$ cat config.mk
export PLATFORM = ihp-sg13g2
export DESIGN_NAME = div_unit_flat
export DESIGN_NICKNAME = d
export VERILOG_FILES = /design/src/rtl/div_unit_if.sv /design/src/rtl/div_unit.sv /design/src/flat_wrapper.sv
export SDC_FILE = /design/constraint.sdc
export NUM_CORES = 1
export LEC_CHECK = 0
export BUFFER_PORTS_ARGS = -buffer_cell sg13g2_buf_2
export CORE_ASPECT_RATIO = 1.75
export CORE_MARGIN = 20
export CORE_UTILIZATION = 56
export DETAILED_ROUTE_END_ITERATION = 16
export PLACE_DENSITY = 0.78
export SKIP_LAST_GASP = 1
export SLEW_MARGIN = 15
export SYNTH_ARGS = -nofsm -noshare
export SYNTH_HDL_FRONTEND = slang
export SYNTH_SLANG_ARGS = --single-unit
$ cat constraint.sdc
create_clock -name clk -period 6.2 [get_ports clk]
set_input_delay 0.31 -clock clk [delete_from_list [all_inputs] [get_ports clk]]
set_output_delay 0.31 -clock clk [all_outputs]
set_load 0.05 [all_outputs]
$ cat src/rtl/div_unit_if.sv
// rtl/div_unit_if.sv - request/result bundle between the pipeline controller and the divider
interface div_unit_if #(
  parameter int WIDTH = 32
);
  logic             start;
  logic             is_signed;
  logic [WIDTH-1:0] dividend;
  logic [WIDTH-1:0] divisor;
  logic [WIDTH-1:0] q;
  logic [WIDTH-1:0] r;
  logic             busy;
  logic             done;
  logic             div_zero;

  modport master (
    output start, is_signed, dividend, divisor,
    input  q, r, busy, done, div_zero
  );

  modport slave (
    input  start, is_signed, dividend, divisor,
    output q, r, busy, done, div_zero
  );
endinterface

$ cat src/rtl/div_unit.sv
// rtl/div_unit.sv - iterative restoring divider (DIV/DIVU), one quotient bit per clock
// Signed operands are reduced to magnitudes on entry and the signs are re-applied in FINISH.
module div_unit #(
  parameter int WIDTH = 32
) (
  input logic       clk,
  input logic       rst_n,
  div_unit_if.slave bus
);

  localparam int CW = (WIDTH > 1) ? $clog2(WIDTH) : 1;
  localparam logic [CW-1:0] CNT_MAX = CW'(WIDTH - 1);

  typedef enum logic [1:0] {
    IDLE   = 2'd0,
    CALC   = 2'd1,
    FINISH = 2'd2
  } state_t;

  state_t           state;
  state_t           state_nx;
  logic [CW-1:0]    cnt;
  logic [WIDTH-1:0] rem;
  logic [WIDTH-1:0] quo;
  logic [WIDTH-1:0] dmag;
  logic             neg_q;
  logic             neg_r;
  logic             dz;

  logic             a_neg;
  logic             b_neg;
  logic [WIDTH-1:0] a_mag;
  logic [WIDTH-1:0] b_mag;
  logic             b_zero;
  logic [WIDTH:0]   rem_sh;
  logic             fits;
  logic [WIDTH-1:0] diff;
  logic [WIDTH-1:0] q_fix;
  logic [WIDTH-1:0] r_fix;

  // Operand conditioning; negating the most negative value yields itself, which
  // is what makes MIN / -1 come out as MIN with no special case.
  always_comb begin
    a_neg  = bus.is_signed & bus.dividend[WIDTH-1];
    b_neg  = bus.is_signed & bus.divisor[WIDTH-1];
    a_mag  = a_neg ? (~bus.dividend + 1'b1) : bus.dividend;
    b_mag  = b_neg ? (~bus.divisor + 1'b1) : bus.divisor;
    b_zero = (bus.divisor == '0);
  end

  // The shifted partial remainder needs one extra bit; the difference always fits in WIDTH.
  always_comb begin
    rem_sh = {rem, quo[WIDTH-1]};
    fits   = (rem_sh >= {1'b0, dmag});
    diff   = rem_sh[WIDTH-1:0] - dmag;
    q_fix  = neg_q ? (~quo + 1'b1) : quo;
    r_fix  = neg_r ? (~rem + 1'b1) : rem;
  end

  always_ff @(posedge clk or negedge rst_n) begin
    if (!rst_n) begin
      state <= IDLE;
    end else begin
      state <= state_nx;
    end
  end

  always_comb begin
    state_nx = state;
    case (state)
      IDLE: begin
        if (bus.start) begin
          state_nx = b_zero ? FINISH : CALC;
        end
      end
      CALC: begin
        if (cnt == '0) begin
          state_nx = FINISH;
        end
      end
      FINISH:  state_nx = IDLE;
      default: state_nx = IDLE;
    endcase
  end

  always_ff @(posedge clk or negedge rst_n) begin
    if (!rst_n) begin
      cnt          <= '0;
      rem          <= '0;
      quo          <= '0;
      dmag         <= '0;
      neg_q        <= 1'b0;
      neg_r        <= 1'b0;
      dz           <= 1'b0;
      bus.q        <= '0;
      bus.r        <= '0;
      bus.busy     <= 1'b0;
      bus.done     <= 1'b0;
      bus.div_zero <= 1'b0;
    end else begin
      bus.done <= 1'b0;
      case (state)
        IDLE: begin
          if (bus.start) begin
            bus.busy <= 1'b1;
            cnt      <= CNT_MAX;
            dmag     <= b_mag;
            // Divide by zero reports the raw dividend, so skip the sign fix-up entirely.
            if (b_zero) begin
              quo   <= '1;
              rem   <= bus.dividend;
              neg_q <= 1'b0;
              neg_r <= 1'b0;
              dz    <= 1'b1;
            end else begin
              quo   <= a_mag;
              rem   <= '0;
              neg_q <= a_neg ^ b_neg;
              neg_r <= a_neg;
              dz    <= 1'b0;
            end
          end
        end
        CALC: begin
          rem <= fits ? diff : rem_sh[WIDTH-1:0];
          quo <= {quo[WIDTH-2:0], fits};
          cnt <= cnt - CW'(1);
        end
        FINISH: begin
          bus.q        <= q_fix;
          bus.r        <= r_fix;
          bus.div_zero <= dz;
          bus.done     <= 1'b1;
          bus.busy     <= 1'b0;
        end
        default: ;
      endcase
    end
  end

endmodule

$ cat src/flat_wrapper.sv
// flat-port wrapper written by rule: the top's interface ports become plain ports
module div_unit_flat 
#(
  parameter int WIDTH = 32
)
  (clk, rst_n, bus_start, bus_is_signed, bus_dividend, bus_divisor, bus_q, bus_r, bus_busy, bus_done, bus_div_zero);
  div_unit_if #(.WIDTH(WIDTH)) bus_i ();
  input logic clk;
  input logic rst_n;
  input wire logic [$bits(bus_i.start)-1:0] bus_start;
  input wire logic [$bits(bus_i.is_signed)-1:0] bus_is_signed;
  input wire logic [$bits(bus_i.dividend)-1:0] bus_dividend;
  input wire logic [$bits(bus_i.divisor)-1:0] bus_divisor;
  output wire logic [$bits(bus_i.q)-1:0] bus_q;
  output wire logic [$bits(bus_i.r)-1:0] bus_r;
  output wire logic [$bits(bus_i.busy)-1:0] bus_busy;
  output wire logic [$bits(bus_i.done)-1:0] bus_done;
  output wire logic [$bits(bus_i.div_zero)-1:0] bus_div_zero;
  assign bus_i.start = bus_start;
  assign bus_i.is_signed = bus_is_signed;
  assign bus_i.dividend = bus_dividend;
  assign bus_i.divisor = bus_divisor;
  assign bus_q = bus_i.q;
  assign bus_r = bus_i.r;
  assign bus_busy = bus_i.busy;
  assign bus_done = bus_i.done;
  assign bus_div_zero = bus_i.div_zero;
  div_unit #(.WIDTH(WIDTH)) u_core (.clk(clk), .rst_n(rst_n), .bus(bus_i));
endmodule
# Word level (Yosys, flattened, before mapping)

Index checks and enable logic that the tools add are counted.

Register bits: 173
Bits in latches: 0
Bits in writable memories: 0
Bits in read-only memories: 0
Input port bits: 68
Output and inout bits: 67
Memories kept: 0

Add/subtract/negate cells: 6
Multiply operators: 0
Div/mod/pow operators: 0
Order comparisons: 1
Eq/ne operators: 4
Shift operators: 0
Muxes and demuxes: 23
Bitwise gates (word level): 7
Reductions and logical operators: 9

Operators by type and width:

| cell                                                                    | count |
|---|---|
| 32-bit 2-to-1 mux                                                       | 9 |
| 32-bit by 1-bit adder with 32-bit output, second input constant         | 4 |
| 32-bit inverter                                                         | 4 |
| 32-bit case mux with 2 select lines                                     | 2 |
| 33-bit by 32-bit >= comparator with 1-bit output                        | 1 |
| 32-bit logical NOT                                                      | 1 |
| 32-bit subtractor                                                       | 1 |
| 5-bit case mux with 2 select lines                                      | 1 |
| 2-bit AND reduction                                                     | 4 |
| 2-bit 2-to-1 mux                                                        | 3 |
| 5-bit logical NOT                                                       | 1 |
| 1-bit 2-to-1 mux                                                        | 5 |
| 5-bit 2-to-1 mux                                                        | 1 |
| 5-bit by 1-bit subtractor with 5-bit output, second input constant      | 1 |
| 2-bit case mux with 2 select lines                                      | 1 |
| 2-bit nonzero test                                                      | 2 |
| 1-bit bitwise AND                                                       | 2 |
| 2-bit by 1-bit == test with 1-bit output, second input constant         | 1 |
| 2-bit == test, second input constant                                    | 1 |
| 2-bit logical NOT                                                       | 1 |
| 2-bit by 1-bit inequality test with 1-bit output, second input constant | 1 |
| 2-bit inequality test, second input constant                            | 1 |
| 1-bit case mux with 2 select lines                                      | 1 |
| 1-bit bitwise XOR                                                       | 1 |

# Depth between registers and ports, before layout

Gate-level depths: netlist of the first run.

Depth in word-level cells: 6
Gate-level depth with buffers: 18
Mapped depth without buffers: 13

# Worst setup path before layout of the first run

Ideal clock, no wire load.

Path type: input to register
From: in bus_dividend[1]
To: reg u_core.quo[30]
Setup time: 0.138 ns
Data arrival time: 2.195 ns
Required time: 6.062 ns
Path slack: 3.867 ns
Stages on the path: 13
Path buffers: 0
Cell sequence: or4_1 -> nor4_2 -> nand3b_1 -> nor4_2 -> and3_1 -> nand2b_2 -> nor4_2 -> and3_1 -> nand3b_1 -> or4_1 -> o21ai_1 -> xor2_1 -> a221oi_1

Word-level cells in the longest chain between the ends: 6

RTL lines:

| item                                     | line               | source |
|---|---|---|
| start, declared                          | flat_wrapper.sv:12 | `input wire logic [$bits(bus_i.dividend)-1:0] bus_dividend;` |
| 32-bit inverter                          | div_unit.sv:46     | `a_mag = a_neg ? (~bus.dividend + 1'b1) : bus.dividend;` |
| 32-bit by 1-bit adder with 32-bit output | div_unit.sv:46     |  |
| 32-bit 2-to-1 mux                        | div_unit.sv:46     |  |
| 32-bit 2-to-1 mux                        | div_unit.sv:109    | `if (b_zero) begin` |
| 32-bit 2-to-1 mux                        | div_unit.sv:104    | `if (bus.start) begin` |
| 32-bit case mux with 2 select lines      | div_unit.sv:102    | `case (state)` |
| end signal, assigned                     | div_unit.sv:116    | `quo <= a_mag;` |
| end signal, assigned                     | div_unit.sv:126    | `quo <= {quo[WIDTH-2:0], fits};` |
| end, declared                            | div_unit.sv:24     | `logic [WIDTH-1:0] quo;` |

Every way passes these cells. The select of a mux whose other input is x is not followed.
A chain may end at the register's enable or synchronous reset.

# Final worst setup path of the first run

From: reg u_core.rem[1]
To: reg u_core.rem[29]

Word-level cells in the longest chain between the ends: 3
Elaborated cells between the ends (all ways): 4
Those cells by class: add/sub: 1; order compare: 1; mux: 2

RTL lines:

| item                                                                                  | line                           | source |
|---|---|---|
| start, declared                                                                       | div_unit.sv:23                 | `logic [WIDTH-1:0] rem;` |
| start signal, assigned                                                                | div_unit.sv:111                | `rem <= bus.dividend;` |
| start signal, assigned                                                                | div_unit.sv:125                | `rem <= fits ? diff : rem_sh[WIDTH-1:0];` |
| 32-bit subtractor or 33-bit by 32-bit >= comparator with 1-bit output (tied branches) | div_unit.sv:55, div_unit.sv:54 |  |
| 32-bit 2-to-1 mux (*)                                                                 | div_unit.sv:125                |  |
| 32-bit case mux with 2 select lines (*)                                               | div_unit.sv:102                |  |

Every way passes the cells marked *; elsewhere a longest branch is shown, timed or not.

==> reports/metrics.cfg, run 1 <==
[run_status]
status=finished with violations
violations=fanout limit

[synthesis]
yosys.area.top_type_share=0.402
yosysMostFrequentCell=o21ai_1
syn_area_um2=21100
yosys.area.top_type=dfrbpq_1
synth_area_leaders=dfrbpq_1 40%, o21ai_1 9.2%, xnor2_1 8.5%, nand2_1 7.0%, xor2_1 3.9%
synthFlopType=dfrbpq_1
seq_area_frac_synth=0.402
synth_seq_cells=173
syn-num-nets=1533
synthCells=1465
synth_cell_types=36
syn_avg_cell_area_um2=14.4
synth_common_cells=215 x o21ai_1, 204 x nand2_1, 173 x dfrbpq_1
yosysWarnings=1

[floorplan]
num_rows=67
dieArea_um2=55400
fp.dieW_um=187
die_h_um=297
io_pins=135
initial_core_util=0.569
nWellTaps=0
core_area_um2=37100

[critical_path]
critPathBufInv=2
worstPathRequired_ps=6450
start_kind=flip-flop
crit_type=flip-flop to flip-flop
path_cells=nand2b_1 > and2_1 > a221oi_1 > a21oi_1 > a221oi_1 > a221oi_1 > o21ai_1 > nand4_1 > a221oi_1 > or2_1 > buf_1 > buf_1 > nor2_1 > xnor2_1 > o21ai_1
arrival_ps=3520
startpoint=u_core.rem[1]
slowest_delay_ps=370
crit_slowest_cell=a221oi_1
crit_path_frequent_cell=a221oi_1
end_kind=flip-flop
cp_top_family=compound AO/OA/AOI/OAI gates
cp_max_fo=8
r2r_start=u_core.rem[1]

[final_layout]
regArea_um2=8480
layout-drive-gt1-share=0.123
fin_area_um2=23700
n_fill_cell=1945
final_cells=1665
syn_to_final_growth_pct=12.1
antennaDiodeCount=0
layout.nets=1722
multi_input_area_um2=11000

[timing]
finalWorstSetupSlack_ps=2920
drv_slew=0
worst_slew_pin_slew_ps=640
fin_setup_tns_ps=0
min_period_ps=3280
fin_crit_sh=0.528
clock_skew_ps=6.26
timing.fmax_mhz=305
setup_viol=0
max_slew_margin=0.745
hold_violations=0
rsz0062_at_grt=false
drv_fanout=1
finalHoldWorstSlack_ps=166

[clock_tree]
cts_hold_buffers=0
post-cts-setup-buffer-count=0
clk_pin_slew_ps=30
clk_latency_ps=370
cts_tree=done
postCtsResizedCells=0
root_buffer=buf_8
cts_sinks=173
cts_buffers=49
htreeDepth=5
cts_buffer_depth=3

[power_and_ir_drop]
total_leakage_power_nw=975
power.density_nw_per_um2=245
ir_drop_mv=5.17

[min_path]
hp-class=input pin to async pin

[drt]
viasPerCell=6.48
drc_errors=0
wl_per_cell_um=26.3
vias=10800
drtIter0Drc=855
ant_nets=0
drtPass1Iterations=5
totalWireLength_um=43800

[placed_design]
post_dp_cell_area_um2=22100
gp_congestion=0.514
preCtsSetupSlack_ps=2770
place_hpwl_um=35700
dp_cells=1603
port_buffers=134

[global_routing]
grt_antenna_before_repair=0
grt_pass1_vias=10000
grt-ovfl-total=0
grtUsageTotal=0.104
grt_pass1_wl_um=67500
grt_max_degree=17

[flow_run]
cap_violations=0

-- logic make-up (layout without fill, tap and decap cells) --
| logic type | count (synthesis) | in the layout | share of synthesized area |
|---|---|---|---|
| muxes | 5 | 5 | 0.00438 |
| and+or+nand+nor | 546 | 546 | 0.226 |
| xor gates and xnor gates | 179 | 179 | 0.123 |
| AOI/OAI and AO/OA | 359 | 359 | 0.170 |
| buffers and inverters | 203 | 403 | 0.0756 |
| DFF | 173 | 173 | 0.402 |
-- cell usage in the layout (no fill, tap or decap), drive strengths merged, types with 18 or more instances in the layout --
cell	count
dfrbpq	173
inv	93
a221oi	31
nor3	51
nand3	18
nor2b	29
nor4	22
xnor2	123
a22oi	56
nand2b	45
xor2	56
o21ai	215
a21oi	42
buf	310
nor2	99
nand2	204
-- worst register-to-register path, delay by kind of cell, from the launching register on --
kind,cells,stage delay [ps]
buffers and inverters,2,390
XOR/XNOR,1,110
flip-flops,1,260
AND/OR/NAND/NOR,5,760
AO/OA/AOI/OAI,7,1640
-- final timing paths --
check,endpoint,slack [ps],cells past startpoint
setup / recovery,u_core.rem[29],2920,15
hold / removal,u_core.quo[30],170,1
setup reg to reg,u_core.rem[29],2920,15
hold reg to reg,u_core.bus.q[24],280,2
max in group asynchronous,u_core.dmag[9],4560,7
min in group clk,u_core.rem[17],170,3
-- where the power goes --
part	internal, mW	switching (mW)
combinational	0.981	1.33
sequential	2.08	0.271
clock	0.771	0.365
total	3.83	1.97
-- metrics by stage --
stage / util / power [mW]
final: 0.638 / 5.80
after detailed placement: 0.596 / 4.64
after floorplan: - / 4.18
after CTS: 0.638 / 5.79
after global routing: 0.638 / 6.14
after global placement: 0.596 / 4.55
-- area by class of cell --
class                   instances  share of cell area
repair buffers                261              0.0903
inverters                      80              0.0184
multi-input cells            1089               0.467
clock buffers                  49              0.0636
clock inverters                13             0.00299
flip-flops and latches        173               0.358
-- registers in the layout, summed over array words and instances, names as in the netlist --
signal,cells
u_core.quo,32
u_core.dz,1
u_core.bus.done,1
u_core.bus.r,32
u_core.cnt,5
u_core.rem,32
u_core.dmag,32
u_core.neg_q,1
u_core.bus.q,32
u_core.state,2
u_core.neg_r,1
u_core.bus.busy,1
u_core.bus.div_zero,1
-- per-layer routing --
metal   wire length [µm]  part of all wire  global-route usage
Metal4              3130             0.071             0.00393
Metal2             23400              0.53               0.279
Metal5                27           0.00062                   0
Metal3             17300              0.39               0.147
(Power assumes the default switching activity.)
==> inputs of run 2 (changes only) <==
==> constraint.sdc (replaced) <==
create_clock -name clk -period 3.4 [get_ports clk]
set_input_delay 0.17 -clock clk [delete_from_list [all_inputs] [get_ports clk]]
set_output_delay 0.17 -clock clk [all_outputs]
set_load 0.05 [all_outputs]
==> reports/metrics.cfg, run 2 (synthesis results as in run 1) <==
[global_routing]
grt_antenna_before_repair=0
grt_max_degree=17
grt_pass1_vias=9979
grtUsageTotal=0.104
grt_pass1_wl_um=66900
grt-ovfl-total=0

[drt]
drc_errors=0
wl_per_cell_um=25.9
drtIter0Drc=771
drtPass1Iterations=4
totalWireLength_um=43400
viasPerCell=6.36
ant_nets=0
vias=10700

[power_and_ir_drop]
ir_drop_mv=7.10
total_leakage_power_nw=972
power.density_nw_per_um2=443

[critical_path]
path_cells=nor2b_1 > nor2_1 > a221oi_1 > a21oi_1 > a221oi_1 > a221oi_1 > o21ai_1 > nand4_1 > a221oi_1 > or2_1 > buf_2 > buf_1 > nor2_1 > xnor2_1 > o21ai_1
start_kind=flip-flop
slowest_delay_ps=290
crit_path_frequent_cell=a221oi_1
crit_type=flip-flop to flip-flop
startpoint=u_core.dmag[0]
crit_slowest_cell=a221oi_1
end_kind=flip-flop
arrival_ps=3010
worstPathRequired_ps=3640
r2r_start=u_core.dmag[0]
critPathBufInv=2
cp_max_fo=8
cp_top_family=compound AO/OA/AOI/OAI gates

[floorplan]
num_rows=67
io_pins=135
core_area_um2=37100
nWellTaps=0
fp.dieW_um=187
initial_core_util=0.569
dieArea_um2=55400
die_h_um=297

[final_layout]
layout-drive-gt1-share=0.124
fin_util=0.642
fin_area_um2=23800
final_common_cell=o21ai_1
final_cell_mix=215 x o21ai_1, 204 x nand2_1, 173 x dfrbpq_1, 136 x buf_2, 136 x buf_1
layout.nets=1736
antennaDiodeCount=0
syn_to_final_growth_pct=12.7

[placed_design]
place_hpwl_um=35300
preCtsSetupSlack_ps=461
post_dp_cell_area_um2=22200
gp_congestion=0.516
port_buffers=134

[timing]
fin_crit_sh=0.813
timing.fmax_mhz=362
worst_slew_pin_slew_ps=491
drv_slew=0
clock_skew_ps=11.7
setup_viol=0
fin_setup_tns_ps=0
min_period_ps=2770
rsz0062_at_grt=false
drv_fanout=1
finalWorstSetupSlack_ps=634
max_slew_margin=0.804
hold_violations=0

[run_status]
violations=fanout limit
status=finished with violations

[clock_tree]
clk_pin_slew_ps=30
post-cts-setup-buffer-count=0
clk_latency_ps=380
cts_buffer_depth=3
htreeDepth=5
cts_tree=done
root_buffer=buf_8
cts_buffers=49
cts_sinks=173

[min_path]
hp-class=input pin to flip-flop
worstHoldStart=bus_divisor[22]

[flow_run]
cap_violations=0

==> run 2: changes by cell type in the layout (fill, tap and decap cells not counted) <==
| cell | change |
|---|---|
| buf_1 | +9 |
| buf_2 | +2 |
| dlygate4sd3_1 | +2 |
| buf_8 | +1 |
==> run 2: path summary, 6_finish.rpt <==
path | end | slack [ps] | cells after the start
min in group asynchronous | u_core.quo[25] | 180 | 2
min reg2reg | u_core.bus.r[2] | 280 | 2
max in group asynchronous | u_core.rem[28] | 2470 | 5
max reg2reg | u_core.rem[13] | 630 | 15
min | u_core.dmag[22] | 20 | 3
max | u_core.rem[13] | 630 | 15
==> run 2: where the power goes <==
part | internal (mW) | total, mW | switching, mW
Sequential | 3.79 | 4.29 | 0.501
Combinational | 1.80 | 4.19 | 2.39
Clock | 1.41 | 2.07 | 0.660
Total | 7.00 | 10.5 | 3.55
==> run 2: layout make-up <==
class,count,area [µm²]
clock buffers,49,1500
clock inverters,13,70.8
fillers,1925,13300
inverters,80,435
multi-input cells,1089,11000
flip-flops and latches,173,8480
repair buffers,275,2280
==> run 2: timing repair <==
action	4_1_cts	5_1_grt
endpoints found under the hold margin	2	0
gates resized for setup	0	0
hold buffers	2	0
==> run 2: routing by layer <==
layer | share of wire | vias up | wire length (µm) | global-route usage
Metal5 | 0 | - | 0 | 0
Metal4 | 0.056 | 0 | 2430 | 0.00181
Metal3 | 0.39 | 386 | 17100 | 0.146
Metal2 | 0.55 | 4792 | 23900 | 0.279
Metal1 | - | 5501 | - | -
==> run 2: stage by stage <==
step                hold slack (ps)  power [mW]  std cells
global placement                272        8.30       1615
global route                  0.625        11.2       1679
floorplan                       262        7.62       1465
finish                         23.7        10.5       1679
detailed placement              275        8.44       1615
CTS                            1.18        10.5       1679
==> run 2: worst register-to-register path: stages (launching register included) <==
cell      delay, ps
dfrbpq_1        220
nor2b_1         180
nor2_1           60
a221oi_1        290
a21oi_1         130
a221oi_1        270
a221oi_1        250
o21ai_1         140
nand4_1         170
a221oi_1        140
or2_1           180
buf_2           150
buf_1           180
nor2_1           90
xnor2_1         100
o21ai_1          90
==> inputs of run 3 (changes only) <==
--- a/config.mk
+++ b/config.mk
@@ -5,12 +5,13 @@
 export SDC_FILE = /design/constraint.sdc
 export NUM_CORES = 1
 export LEC_CHECK = 0
+export ABC_AREA = 1
 export BUFFER_PORTS_ARGS = -buffer_cell sg13g2_buf_2
 export CORE_ASPECT_RATIO = 1.75
 export CORE_MARGIN = 20
-export CORE_UTILIZATION = 56
+export CORE_UTILIZATION = 54
 export DETAILED_ROUTE_END_ITERATION = 16
-export PLACE_DENSITY = 0.78
+export PLACE_DENSITY = 0.79
 export SKIP_LAST_GASP = 1
 export SLEW_MARGIN = 15
 export SYNTH_ARGS = -nofsm -noshare
==> constraint.sdc (replaced) <==
create_clock -name clk -period 2.41 [get_ports clk]
set_input_delay 0.1205 -clock clk [delete_from_list [all_inputs] [get_ports clk]]
set_output_delay 0.1205 -clock clk [all_outputs]
set_load 0.05 [all_outputs]
==> reports/metrics.cfg, run 3 <==
[run_status]
status=finished with violations
violations=fanout limit, setup timing

[final_layout]
fin_util=0.723
syn_to_final_growth_pct=31.6
antennaDiodeCount=0
final_cell_mix=357 x buf_1, 223 x nor2_1, 194 x a21oi_1, 166 x dfrbpq_1, 150 x buf_2
final_common_cell=buf_1
final_cells=1968
layout-drive-gt1-share=0.180
layout.nets=2024

[critical_path]
r2r_end=u_core.bus.r[29]
crit_type=flip-flop to flip-flop
cp_max_fo=2
arrival_ps=3460
end_kind=flip-flop
critPathBufInv=6
r2r_cells=30
crit_slowest_cell=dfrbpq_2
start_kind=flip-flop
cp_top_family=compound AO/OA/AOI/OAI gates
r2r_slack_ps=-810
worstPathRequired_ps=2650
r2r_start=u_core.rem[1]
crit_path_frequent_cell=o21ai_1
slowest_delay_ps=180

[floorplan]
core_area_um2=36000
initial_core_util=0.550
dieArea_um2=54200
die_h_um=293
num_rows=66
nWellTaps=0
fp.dieW_um=185
io_pins=135

[synthesis]
synth_cell_types=34
synth_common_cells=237 x nor2_1, 199 x a21oi_1, 173 x dfrbpq_1
synth_area_leaders=dfrbpq_1 43%, a21oi_1 9.1%, nor2_1 8.7%, xnor2_1 8.4%, nand2_1 5.9%
synth_seq_cells=173
syn-num-nets=1478
yosysWarnings=1
syn_avg_cell_area_um2=14.1
seq_area_frac_synth=0.428
synthCells=1410
yosys.area.top_type=dfrbpq_1
syn_area_um2=19800
synthFlopType=dfrbpq_1
yosys.area.top_type_share=0.428
yosysMostFrequentCell=nor2_1

[timing]
setup_viol=94
clock_skew_ps=9.92
max_slew_margin=0.786
fin_crit_sh=1.33
min_period_ps=3220
worst_slew_pin_slew_ps=536
timing.fmax_mhz=311
drv_slew=0
rsz0062_at_grt=true
finalWorstSetupSlack_ps=-807
hold_violations=0
drv_fanout=1

[min_path]
worstHoldStart=bus_dividend[15]
hold_end=u_core.rem[15]
min_path_cells=3
hp-class=input pin to flip-flop

[placed_design]
dp_cells=1795
port_buffers=134
gp_congestion=0.502
place_hpwl_um=33500

[power_and_ir_drop]
ir_drop_mv=33.2
p_sw_mw=6.45
p_sw_frac=0.367
comb_power_share=0.463
power.density_nw_per_um2=674
p_clk_frac=0.169
power_mw=17.6
p_seq_frac=0.368
p_int_mw=11.1
total_leakage_power_nw=835

[drt]
drtPass1Iterations=5
totalWireLength_um=45900
wl_per_cell_um=23.3
vias=11400
drtIter0Drc=657
ant_nets=0
viasPerCell=5.80
drc_errors=0

[clock_tree]
cts_sinks=173
clk_latency_ps=380
cts_buffer_depth=3
htreeDepth=5
clk_pin_slew_ps=30
cts_buffers=49
cts_tree=done
root_buffer=buf_8

[global_routing]
grt_antenna_before_repair=0
grt_pass1_wl_um=70200
grt-ovfl-total=0
grtUsageTotal=0.111
grt_max_degree=17
grt_pass1_vias=10800

[flow_run]
cap_violations=0

==> run 3: cell families (layout without fill, tap and decap cells) <==
| group | after synthesis | count (layout) | share of synthesized area |
|---|---|---|---|
| buffers and inverters | 207 | 765 | 0.0778 |
| multiplexers | 2 | 2 | 0.00183 |
| AND/OR/NAND/NOR | 545 | 545 | 0.224 |
| flip-flops | 173 | 173 | 0.428 |
| AO/OA/AOI/OAI | 339 | 339 | 0.163 |
| XOR/XNOR | 144 | 144 | 0.105 |
==> run 3: through the flow <==
step	hold slack (ps)	TNS, ps	worst slack (ps)	cell area (µm²)
2_1_floorplan	214	-18530	-299	19900
3_3_place_gp	286	-42910	-607	22900
3_5_place_dp	291	-49120	-694	22900
4_1_cts	1.63	-28710	-547	25500
5_1_grt	3.17	-57890	-977	26100
6_report	22.4	-39030	-807	26100
==> run 3: repair_timing <==
action | in CTS | in global routing
pin swaps | 5 | 39
setup buffers | 60 | 52
endpoints found under the hold margin | 33 | 1
hold buffers | 34 | 1
setup endpoints to repair | 89 | 101
gates resized for setup | 8 | 64
==> run 3: layer usage <==
metal	wire, µm	vias up	global-route usage
Metal2	24800	5124	0.298
Metal5	8	-	0
Metal1	-	5822	-
Metal3	17800	467	0.152
Metal4	3330	2	0.0107
==> run 3: final cells by class <==
class | instances | area [µm²]
inverter | 136 | 836
sequential | 173 | 8490
clock buffer | 50 | 1510
timing repair buffer | 566 | 5190
multi-input combinational | 1030 | 9980
fill | 1597 | 9970
clock inverter | 13 | 70.8
==> run 3: worst max-delay path by stage <==
stage	startpoint	to	slack [ps]	depth (start not counted)
detailed placement	bus_divisor[1]	u_core.quo[30]	-690	34
global placement	bus_divisor[1]	u_core.quo[26]	-610	34
CTS	u_core.rem[0]	u_core.bus.r[31]	-550	30
global route	u_core.rem[1]	u_core.bus.r[29]	-980	30
floorplan	bus_divisor[1]	u_core.rem[31]	-300	34
finish	u_core.rem[1]	u_core.bus.r[29]	-810	30
==> run 3: power by group through the flow <==
stage               sequential [mW]  clock [mW]  combinational [mW]
finish                         6.47        2.96                8.14
global route                   6.57        3.10                8.94
CTS                            6.45        2.97                7.76
detailed placement             6.46           0                7.15
global placement               6.42           0                6.93
floorplan                      7.12           0                4.20
==> run 3: worst register-to-register path, delay by kind of cell (launching register included) <==
| kind | cells | stage delay (ps) |
|---|---|---|
| simple gates | 9 | 1060 |
| xor+xnor | 1 | 100 |
| compound gates | 14 | 1260 |
| flops | 1 | 180 |
| buf+inv | 6 | 470 |
